--- src/rtl/sr_bank_arbiter_pkg.sv ---
// sr_bank_arbiter_pkg
//   Shared encodings for the SR bank arbiter.
//   op_e    : requester operation codes (OpA/OpB)
//   state_e : arbiter FSM states
package sr_bank_arbiter_pkg;

  typedef enum logic [1:0] {
    OP_NOP    = 2'b00,
    OP_RESET  = 2'b01,
    OP_SET    = 2'b10,
    OP_TOGGLE = 2'b11
  } op_e;

  typedef enum logic [1:0] {
    IDLE  = 2'b00,
    DRIVE = 2'b01,
    CHECK = 2'b10,
    ACK   = 2'b11
  } state_e;

endpackage

--- src/rtl/sr_bank_arbiter_if.sv ---
// sr_bank_arbiter_if
//   Groups the requester handshakes and the bank drive/readback of the arbiter.
//   slave  : arbiter side (takes requests and Q, drives Ack/Set/Reset/Busy/Err)
//   master : control logic + bank side
interface sr_bank_arbiter_if #(
  parameter int N     = 8,
  parameter int IDX_W = 3
);
  logic             ReqA;
  logic [1:0]       OpA;
  logic [IDX_W-1:0] IdxA;
  logic             AckA;
  logic             ReqB;
  logic [1:0]       OpB;
  logic [IDX_W-1:0] IdxB;
  logic             AckB;
  logic [N-1:0]     Set;
  logic [N-1:0]     Reset;
  logic [N-1:0]     Q;
  logic             Busy;
  logic             Err;

  modport slave (
    input  ReqA, OpA, IdxA, ReqB, OpB, IdxB, Q,
    output AckA, AckB, Set, Reset, Busy, Err
  );

  modport master (
    output ReqA, OpA, IdxA, ReqB, OpB, IdxB, Q,
    input  AckA, AckB, Set, Reset, Busy, Err
  );
endinterface

--- src/rtl/sr_bank_arbiter_rr_arb2.sv ---
// rr_arb2
//   Two-way round-robin arbiter.
//   clk, rst_n : clock, async active-low reset (pointer -> side 0)
//   i_req      : request vector {B, A}
//   i_accept   : current grant is being taken this cycle
//   o_grant    : one-hot grant {B, A}
// The pointer names the side that wins a tie. It only moves when both sides
// were requesting and the grant is accepted, so a lone requester does not
// steal the next tie-break from the other side.
module rr_arb2 (
  input  logic       clk,
  input  logic       rst_n,
  input  logic [1:0] i_req,
  input  logic       i_accept,
  output logic [1:0] o_grant
);

  logic r_ptr;

  always_comb begin
    o_grant = 2'b00;
    case (i_req)
      2'b01:   o_grant = 2'b01;
      2'b10:   o_grant = 2'b10;
      2'b11:   o_grant = r_ptr ? 2'b10 : 2'b01;
      default: o_grant = 2'b00;
    endcase
  end

  always_ff @(posedge clk or negedge rst_n) begin
    if (!rst_n) begin
      r_ptr <= 1'b0;
    end else if (i_accept && (&i_req)) begin
      r_ptr <= ~r_ptr;
    end
  end

endmodule

--- src/rtl/sr_bank_arbiter.sv ---
// sr_bank_arbiter
//   Shares one bank of N SR flip-flops between requesters A and B.
//   Each granted op becomes a one-cycle Set or Reset pulse on a single bit,
//   then the bit is read back and a mismatch is reported with the Ack.
//   Clock   : rising-edge clock
//   Clear_n : async active-low reset
//   bus     : requester handshakes, bank Set/Reset/Q, Busy, Err
//
// state | meaning
// IDLE  | sample requests, grant one, latch op/idx/Q[idx]
// DRIVE | one-cycle Set/Reset pulse on the granted bit
// CHECK | compare Q[idx] with the expected value
// ACK   | one-cycle Ack to the granted side, Err valid
module sr_bank_arbiter
  import sr_bank_arbiter_pkg::*;
#(
  parameter int N     = 8,
  parameter int IDX_W = 3
) (
  input  logic              Clock,
  input  logic              Clear_n,
  sr_bank_arbiter_if.slave  bus
);

  localparam int             LP_CW  = IDX_W + 1;
  localparam logic [LP_CW-1:0] LP_N = LP_CW'(N);
  localparam logic [N-1:0]   LP_ONE = {{(N-1){1'b0}}, 1'b1};

  state_e           r_state;
  state_e           w_state_nxt;
  logic [1:0]       w_req;
  logic [1:0]       w_grant;
  logic             w_accept;
  logic             w_sel_b;
  op_e              w_gnt_op;
  logic [IDX_W-1:0] w_gnt_idx;
  logic             w_gnt_bad;
  logic             w_gnt_q;
  logic [N-1:0]     w_gnt_onehot;
  logic             w_chk_q;
  logic             w_ack;

  logic             r_side;
  logic [IDX_W-1:0] r_idx;
  logic             r_exp;
  logic             r_err;
  logic [N-1:0]     r_set;
  logic [N-1:0]     r_reset;

  assign w_req = {bus.ReqB, bus.ReqA};

  rr_arb2 u_arb (
    .clk      (Clock),
    .rst_n    (Clear_n),
    .i_req    (w_req),
    .i_accept (w_accept),
    .o_grant  (w_grant)
  );

  assign w_sel_b      = w_grant[1];
  assign w_gnt_op     = w_sel_b ? op_e'(bus.OpB) : op_e'(bus.OpA);
  assign w_gnt_idx    = w_sel_b ? bus.IdxB : bus.IdxA;
  assign w_gnt_bad    = {1'b0, w_gnt_idx} >= LP_N;
  assign w_gnt_q      = w_gnt_bad ? 1'b0 : bus.Q[w_gnt_idx];
  assign w_gnt_onehot = LP_ONE << w_gnt_idx;
  assign w_chk_q      = bus.Q[r_idx];

  always_ff @(posedge Clock or negedge Clear_n) begin
    if (!Clear_n) begin
      r_state <= IDLE;
    end else begin
      r_state <= w_state_nxt;
    end
  end

  always_comb begin
    w_state_nxt = r_state;
    w_accept    = 1'b0;
    case (r_state)
      IDLE: begin
        if (|w_grant) begin
          w_accept    = 1'b1;
          w_state_nxt = w_gnt_bad ? ACK : DRIVE;
        end
      end
      DRIVE:   w_state_nxt = CHECK;
      CHECK:   w_state_nxt = ACK;
      ACK:     w_state_nxt = IDLE;
      default: w_state_nxt = IDLE;
    endcase
  end

  // Set/Reset are registered at grant so the bank sees a clean pulse that
  // lasts exactly the DRIVE cycle; Clear_n kills it asynchronously.
  always_ff @(posedge Clock or negedge Clear_n) begin
    if (!Clear_n) begin
      r_side  <= 1'b0;
      r_idx   <= '0;
      r_exp   <= 1'b0;
      r_err   <= 1'b0;
      r_set   <= '0;
      r_reset <= '0;
    end else begin
      r_set   <= '0;
      r_reset <= '0;
      if (w_accept) begin
        r_side <= w_sel_b;
        r_idx  <= w_gnt_idx;
        r_err  <= w_gnt_bad;
        r_exp  <= w_gnt_q;
        if (!w_gnt_bad) begin
          case (w_gnt_op)
            OP_SET: begin
              r_set <= w_gnt_onehot;
              r_exp <= 1'b1;
            end
            OP_RESET: begin
              r_reset <= w_gnt_onehot;
              r_exp   <= 1'b0;
            end
            OP_TOGGLE: begin
              if (w_gnt_q) r_reset <= w_gnt_onehot;
              else         r_set   <= w_gnt_onehot;
              r_exp <= ~w_gnt_q;
            end
            default: r_exp <= w_gnt_q;
          endcase
        end
      end
      if (r_state == CHECK) begin
        r_err <= (w_chk_q != r_exp);
      end
    end
  end

  assign w_ack     = (r_state == ACK);
  assign bus.AckA  = w_ack & ~r_side;
  assign bus.AckB  = w_ack & r_side;
  assign bus.Err   = w_ack & r_err;
  assign bus.Busy  = (r_state != IDLE);
  assign bus.Set   = r_set;
  assign bus.Reset = r_reset;

endmodule

--- src/flat_wrapper.sv ---
// flat-port wrapper written by rule: the top's interface ports become plain ports
module sr_bank_arbiter_flat import sr_bank_arbiter_pkg::*;
#(
  parameter int N     = 8,
  parameter int IDX_W = 3
)
  (Clock, Clear_n, bus_ReqA, bus_OpA, bus_IdxA, bus_ReqB, bus_OpB, bus_IdxB, bus_Q, bus_AckA, bus_AckB, bus_Set, bus_Reset, bus_Busy, bus_Err);
  sr_bank_arbiter_if #(.N(N), .IDX_W(IDX_W)) bus_i ();
  input  logic Clock;
  input  logic Clear_n;
  input wire logic [$bits(bus_i.ReqA)-1:0] bus_ReqA;
  input wire logic [$bits(bus_i.OpA)-1:0] bus_OpA;
  input wire logic [$bits(bus_i.IdxA)-1:0] bus_IdxA;
  input wire logic [$bits(bus_i.ReqB)-1:0] bus_ReqB;
  input wire logic [$bits(bus_i.OpB)-1:0] bus_OpB;
  input wire logic [$bits(bus_i.IdxB)-1:0] bus_IdxB;
  input wire logic [$bits(bus_i.Q)-1:0] bus_Q;
  output wire logic [$bits(bus_i.AckA)-1:0] bus_AckA;
  output wire logic [$bits(bus_i.AckB)-1:0] bus_AckB;
  output wire logic [$bits(bus_i.Set)-1:0] bus_Set;
  output wire logic [$bits(bus_i.Reset)-1:0] bus_Reset;
  output wire logic [$bits(bus_i.Busy)-1:0] bus_Busy;
  output wire logic [$bits(bus_i.Err)-1:0] bus_Err;
  assign bus_i.ReqA = bus_ReqA;
  assign bus_i.OpA = bus_OpA;
  assign bus_i.IdxA = bus_IdxA;
  assign bus_i.ReqB = bus_ReqB;
  assign bus_i.OpB = bus_OpB;
  assign bus_i.IdxB = bus_IdxB;
  assign bus_i.Q = bus_Q;
  assign bus_AckA = bus_i.AckA;
  assign bus_AckB = bus_i.AckB;
  assign bus_Set = bus_i.Set;
  assign bus_Reset = bus_i.Reset;
  assign bus_Busy = bus_i.Busy;
  assign bus_Err = bus_i.Err;
  sr_bank_arbiter #(.N(N), .IDX_W(IDX_W)) u_core (.Clock(Clock), .Clear_n(Clear_n), .bus(bus_i));
endmodule
--- config.mk ---
export PLATFORM = ihp-sg13g2
export DESIGN_NAME = sr_bank_arbiter_flat
export DESIGN_NICKNAME = d
export VERILOG_FILES = /design/src/rtl/sr_bank_arbiter_pkg.sv /design/src/rtl/sr_bank_arbiter_if.sv /design/src/rtl/sr_bank_arbiter_rr_arb2.sv /design/src/rtl/sr_bank_arbiter.sv /design/src/flat_wrapper.sv
export SDC_FILE = /design/constraint.sdc
export NUM_CORES = 1
export LEC_CHECK = 0
export BUFFER_PORTS_ARGS = -buffer_cell sg13g2_buf_4
export CAP_MARGIN = 40
export CORE_UTILIZATION = 38
export DETAILED_ROUTE_END_ITERATION = 7
export PLACE_DENSITY = 0.6
export SETUP_SLACK_MARGIN = 0.05
export SYNTH_ARGS = -nofsm -noshare
export SYNTH_HDL_FRONTEND = slang
export SYNTH_SLANG_ARGS = --single-unit
--- constraint.sdc ---
create_clock -name Clock -period 3.8 [get_ports Clock]
set_clock_uncertainty 0.2 [all_clocks]
set_input_delay 0.57 -clock Clock [delete_from_list [all_inputs] [get_ports Clock]]
set_output_delay 0.57 -clock Clock [all_outputs]
set_load 0.005 [all_outputs]
==> summary.txt, run 1 <==
Setup path
  • Startpoint class of the critical path: input pin
  • Reg2Reg Depth: 7
  • Crit path max fanout: 7
  • Setup Crit Path Kind: in2reg
  • Reg2reg end: u_core.bus.Set[7]
  • RR Startpoint: u_core.u_arb.r_ptr
  • FF-to-FF setup slack: ~2100 ps
  • Crit end category: register
  • Worst Path Required: between 3000 and 4000 ps
  • Worst Path Arrival: 1780 ps

Floorplanning
  • Die width: 113.5 um
  • Die area: 12880 sq um
  • Starting Density: between 30% and 40%
  • Die Ht: approximately 110 um
  • # IOs: 42
  • Core area: approximately 6000 sq um
  • Num rows: 20
  • Tap cells: 0

Yosys
  • Synth Flop Type: dfrbpq_1
  • Seq cells post-synth: 25
  • Synth unique cells: 31
  • Yosys warning count: 1
  • Top post-synthesis cells by area: dfrbpq_1 52%, mux2_1 4.7%, nand2_1 3.7%
  • Top cell type by total area after synthesis: dfrbpq_1
  • Seq/Total Area, Yosys: between 50% and 60%
  • Mapped Cells: roughly 130
  • Synth top area share: a little over half
  • Syn_area_per_cell: ~18 sq um
  • Post-Synthesis Cell Area: ~2300 sq um
  • Post-Syn Nets: 150

Timing
  • RSZ-0062 raised after global routing: false
  • Fin Setup TNS: 0 ps
  • Min Hold Slack: between 90 and 100 ps
  • Final Hold Violating Endpoints: 0
  • Max Freq: roughly 520 MHz
  • Max_slew headroom: about nine tenths
  • Max-fanout violation count: 0
  • Post-route minimum period: 1926 ps
  • Count of final setup violators: 0
  • Slew @ Worst Pin: 248.1 ps
  • Tcrit/Tclk final: 50.68%
  • Final slew viol count: 0

CTS
  • H-tree Lvls: 2
  • Worst-path clk slew: about 40 ps
  • Max Buffers Root-to-Sink: 2
  • Clock Sink Count: 25
  • Postcts setup bufs: 0
  • Hold_buf cts: 0
  • Num CTS Buffers: 5
  • CTS tree: built
  • Post-CTS sizing: 0
  • Clock Latency Late Sink: roughly 190 ps
  • Root Buffer: buf_4

Final layout
  • Final core occ: between 50% and 60%
  • Layout area overhead: 29.46%
  • Nets@finish: about 200
  • Share of cells above drive strength 1: 28.89%
  • Antenna Cells: 0
  • Finished Cell Area: between 3000 and 4000 sq um

Routing
  • Final wirelength: around 4600 um
  • DRC Markers: 0
  • Total number of vias: 1103
  • Wirelength per Cell: ~26 um
  • Metal2 wire length: 2430 um
  • DRT antenna net count: 0
  • Starting DRT DRC Count: 58
  • Detail Route Metal4 WL: between 80 and 90 um
  • Metal3 WL post-DR: between 2000 and 2500 um
  • Drt via density: between 6 and 7
  • DR pass1 iterations: 4

Place
  • Port Buf Inserts: between 40 and 50
  • Hpwl dp: between 3000 and 4000 um
  • GPL Wtd Cong: approximately 0.50
  • DP Area: roughly 2900 sq um

Global route
  • Grt ovf: 0
  • Initial antenna violation count: 0
  • Pin count of the biggest net entering global routing: 9
  • Global-route wire length before repair: roughly 7400 um
  • Gr usage total: under 10%
  • Vias in the first global route: 1188

Power and ir drop
  • Maximum vdd drop: slightly below 0.002 V
  • Leak: just under 200 nW
  • Power Density: ~250 nW/um^2

Run status
  • Status: completed

Job
  • Max_cap viols: 0

Worst hold path
  • Hold EP: u_core.r_err
  • Worst hold path class: reg2reg
  • Hold Path Stages: 2
  • Hold_sp: u_core.r_err
==> through the flow <==
step | std cells | setup slack, ps | power (mW)
4_1_cts | 180 | 1889 | 0.7717
6_report | 180 | 1874 | 0.7667
3_5_place_dp | 172 | 1693 | 0.6664
3_3_place_gp | 172 | 1741 | 0.6623
2_1_floorplan | 128 | 2002 | 0.5936
5_1_grt | 180 | 1750 | 0.8030
==> layer usage <==
layer	GRT usage, %	part of all wire (%)	up-vias
Metal3	8.398	46	24
Metal2	13.10	52	505
Metal5	0	0	-
Metal1	-	-	574
Metal4	0	1.8	0
==> power breakdown <==
group | total (mW) | switching, mW | internal [mW]
sequential | 0.457 | 0.0287 | 0.429
clock | 0.106 | 0.0551 | 0.0510
combinational | 0.203 | 0.0865 | 0.116
==> final cells by class <==
cell class / count / area (sq um)
Clock buffer: 5 / 72.58
Clock inverter: 3 / 16.33
Fill cell: 343 / 2849
Inverter: 8 / 43.55
Multi-Input combinational cell: 93 / 1041
Sequential cell: 25 / 1225
Timing Repair Buffer: 46 / 631.4
==> cells in the mapped netlist, drive strengths merged (5+ instances only) <==
master,n
a21oi,7
nand2,13
nor2,9
mux2,7
nand2b,7
o21ai,5
dfrbpq,25
and2,5
a221oi,5
nor2b,6
inv,8
==> how the worst max path moves through the flow <==
stage | slack [ps] | start | cells past startpoint | end
after floorplan | 2000 | bus_ReqA | 7 | u_core.bus.Set[1]
after global placement | 1740 | bus_ReqB | 8 | u_core.bus.Set[7]
after detailed placement | 1690 | bus_ReqB | 8 | u_core.bus.Set[7]
after CTS | 1890 | bus_ReqB | 8 | u_core.bus.Set[7]
after global routing | 1750 | bus_ReqB | 8 | u_core.bus.Set[3]
final | 1870 | bus_ReqB | 8 | u_core.bus.Set[7]
==> flip-flops by register name (all words and copies together), names as in the netlist <==
| signal | cells |
|---|---|
| u_core.bus.Reset | 8 |
| u_core.bus.Set | 8 |
| u_core.r_err | 1 |
| u_core.r_exp | 1 |
| u_core.r_idx | 3 |
| u_core.r_side | 1 |
| u_core.r_state | 2 |
| u_core.u_arb.r_ptr | 1 |
==> critical path, stage by stage <==
cell	delay, ps
buf_4	80
buf_1	150
nand2_2	120
mux2_2	200
a221oi_1	210
a221oi_1	170
or3_1	210
nor2b_1	90
==> cell families after synthesis <==
logic type / count (synthesis) / share of synthesized area [%]
simple gates: 60 / 23.64
buf+inv: 10 / 3.178
mux: 9 / 8.760
xor+xnor: 3 / 1.861
compound gates: 21 / 10.23
flops: 25 / 52.33
==> cell usage in the layout, fill, tap and decap left out, drive strengths merged <==
cell type and n:
or3 2, nor3 1, a221oi 5, o21ai 5
nand2 13, mux2 7, and4 1, and2 5
buf 51, a21o 2, a22oi 2, or4 1
nand3 4, dfrbpq 25, inv 11, xnor2 2
xor2 1, or2 4, nor2b 6, nor2 9
mux4 2, and3 4, a21oi 7, nand2b 7
nor4 3
(Power assumes the default switching activity.)
==> run 2: changes to the inputs <==
==> constraint.sdc (replaced) <==
create_clock -name Clock -period 1.9 [get_ports Clock]
set_clock_uncertainty 0.2 [all_clocks]
set_input_delay 0.285 -clock Clock [delete_from_list [all_inputs] [get_ports Clock]]
set_output_delay 0.285 -clock Clock [all_outputs]
set_load 0.005 [all_outputs]
==> run 2 against run 1 <==
Via count fell by 0.27%. Non-clock buffer count rose by 1. Clock power rose by 99%. Register-to-register slack got worse by 1800 ps. Flip-flop and latch count did not move. First-iteration DRC count fell by 5.2%. Count of clock-buffer cells in the layout did not move. Design area rose by 0.48%. Global-route usage barely moved. Critical path depth fell by 1. Combinational power rose by 100%. Critical path type is now reg2reg. Critical endpoint is now u_core.bus.Reset[0]. Largest cell class unchanged.
==> summary.txt, run 2 (synthesis results as in run 1) <==
Power and ir drop
  • Seq pwr share: 59.8% (about the same)
  • Int Pwr: 1.194 mW (+100%)
  • Clock power share: 13.7% (-0.2 points)
  • Leak: 198.3 nW (+0.78%)
  • Sw power: 0.3389 mW (+99%)
  • Switch share: 22.11% (-0.11 points)
  • Comb pwr share: 26.5% (about the same)
  • Maximum vdd drop: 0.01564 V (+690%)
  • Power Density: 503.5 nW/um^2 (+99%)

Final layout
  • Finished Cell Area: 3045 sq um (+0.48%)
  • Share of cells above drive strength 1: 29.28% (+0.39 points)
  • Most frequent cells in the layout: 47 x buf_4, 25 x dfrbpq_1, 12 x nand2_1
  • Antenna Cells: 0 (unchanged)
  • Layout area overhead: 30.08%
  • Commonest non-fill, non-tap cell in the layout: buf_4
  • Nets@finish: 202 (+0.50%)
  • Final core occ: 51.79% (+0.25 points)

Global route
  • Global-route wire length before repair: 7358 um (about the same)
  • Vias in the first global route: 1184 (-0.34%)
  • Pin count of the biggest net entering global routing: 9 (unchanged)
  • Gr usage total: 5.289% (+0.049 points)
  • Initial antenna violation count: 0 (unchanged)
  • Grt ovf: 0 (unchanged)

Floorplanning
  • Tap cells: 0 (unchanged)
  • # IOs: 42 (unchanged)
  • Core area: 5879 sq um (unchanged)
  • Die width: 113.5 um (unchanged)
  • Num rows: 20 (unchanged)
  • Starting Density: 39.81% (unchanged)
  • Die Ht: 113.5 um (unchanged)
  • Die area: 12880 sq um (unchanged)

Routing
  • Drt via density: 6.077 (-0.82%)
  • Metal3 WL post-DR: 2117 um (about the same)
  • Final wirelength: 4622 um (-0.22%)
  • DRT antenna net count: 0 (unchanged)
  • Total number of vias: 1100 (-0.27%)
  • DR pass1 iterations: 4 (unchanged)
  • Starting DRT DRC Count: 55 (-5.2%)
  • Detail Route Metal4 WL: 157 um (+85%)
  • Metal2 wire length: 2347 um (-3.4%)
  • Wirelength per Cell: 25.54 um (-0.77%)
  • DRC Markers: 0 (unchanged)

Setup path
  • Startpoint class of the critical path: register
  • FF-to-FF setup slack: 260 ps (-1840 ps)
  • Crit path max fanout: 8 (+1)
  • Setup Crit Path Kind: reg2reg
  • Worst Path Arrival: 1510 ps (-270 ps)
  • Reg2Reg Depth: 7 (unchanged)
  • RR Startpoint: u_core.u_arb.r_ptr
  • Crit end category: register
  • Worst Path Required: 1770 ps (-1890 ps)
  • Reg2reg end: u_core.bus.Reset[0]

Place
  • GPL Wtd Cong: 0.5194 (+2.9%)
  • Hpwl dp: 3875 um (+2.3%)
  • DP Area: 2956 sq um (+0.49%)
  • Port Buf Inserts: 41 (unchanged)

CTS
  • Hold_buf cts: 0 (unchanged)
  • Root Buffer: buf_4
  • Num CTS Buffers: 5 (unchanged)
  • Clock Latency Late Sink: 190 ps (about the same)
  • H-tree Lvls: 2 (unchanged)
  • CTS tree: built
  • Worst-path clk slew: 50 ps (about the same)
  • Clock Sink Count: 25 (unchanged)
  • Postcts setup bufs: 0 (unchanged)
  • Max Buffers Root-to-Sink: 2 (unchanged)
  • Post-CTS sizing: 0 (unchanged)

Timing
  • Min Hold Slack: 78.27 ps (-13.42 ps)
  • Final slew viol count: 0 (unchanged)
  • Max_slew headroom: 89.43% (-0.67 points)
  • Post-route minimum period: 1643 ps
  • Slew @ Worst Pin: 265.0 ps (+16.88 ps)
  • Max Freq: about 610 MHz
  • RSZ-0062 raised after global routing: false
  • Fin Setup TNS: 0 ps (unchanged)
  • Max-fanout violation count: 0 (unchanged)
  • Tcrit/Tclk final: between 80% and 90%
  • Count of final setup violators: 0 (unchanged)
  • Final Hold Violating Endpoints: 0 (unchanged)

Run status
  • Status: completed

Worst hold path
  • Worst hold path class: in2async

Job
  • Max_cap viols: 0 (unchanged)
[run 2: area by class of cell]
type	count	area (sq um)
clock buffers	5	72.58
clock inverters	3	16.33
fillers	329	2834
inverters	8	43.55
multi-input cells	93	1041
flip-flops and latches	25	1225
repair buffers	47	645.9
[run 2: per-layer routing]
| layer | vias up | share of wire (%) | GRT usage, % |
|---|---|---|---|
| Metal1 | 577 | - | - |
| Metal2 | 490 | 51 | 13.18 |
| Metal3 | 33 | 46 | 8.512 |
| Metal4 | 0 | 3.4 | 0 |
| Metal5 | - | 0 | 0 |
[run 2: worst max-delay path by stage]
stage / startpoint / endpoint / slack (ps)
after global routing: u_core.u_arb.r_ptr / u_core.bus.Set[0] / 140
final: u_core.u_arb.r_ptr / u_core.bus.Reset[0] / 260
after detailed placement: bus_ReqA / u_core.bus.Set[3] / 180
after global placement: bus_ReqA / u_core.bus.Set[3] / 210
after floorplan: bus_ReqA / u_core.bus.Set[1] / 390
after CTS: u_core.u_arb.r_ptr / u_core.bus.Reset[1] / 280
[run 2: power groups by stage]
stage               logic [mW]  clock network, mW  registers, mW
finish                   0.406              0.211          0.916
global route             0.445              0.238          0.926
CTS                      0.409              0.218          0.917
detailed placement       0.408                  0          0.926
global placement         0.404                  0          0.924
floorplan                0.276                  0          0.911
[run 2: worst max-delay path: stages (launching register included)]
cell	delay, ps
dfrbpq_1	210
nand2b_2	140
nand2_2	110
mux2_2	180
a221oi_1	100
a21o_1	160
a221oi_1	260
nor2b_1	160
[run 2: through the flow]
step	power (mW)	setup WS, ps	std cells
6_report	1.533	256.5	181
5_1_grt	1.609	135.4	181
2_1_floorplan	1.187	387.2	128
3_5_place_dp	1.334	176.9	173
4_1_cts	1.544	280.8	181
3_3_place_gp	1.327	206.5	173
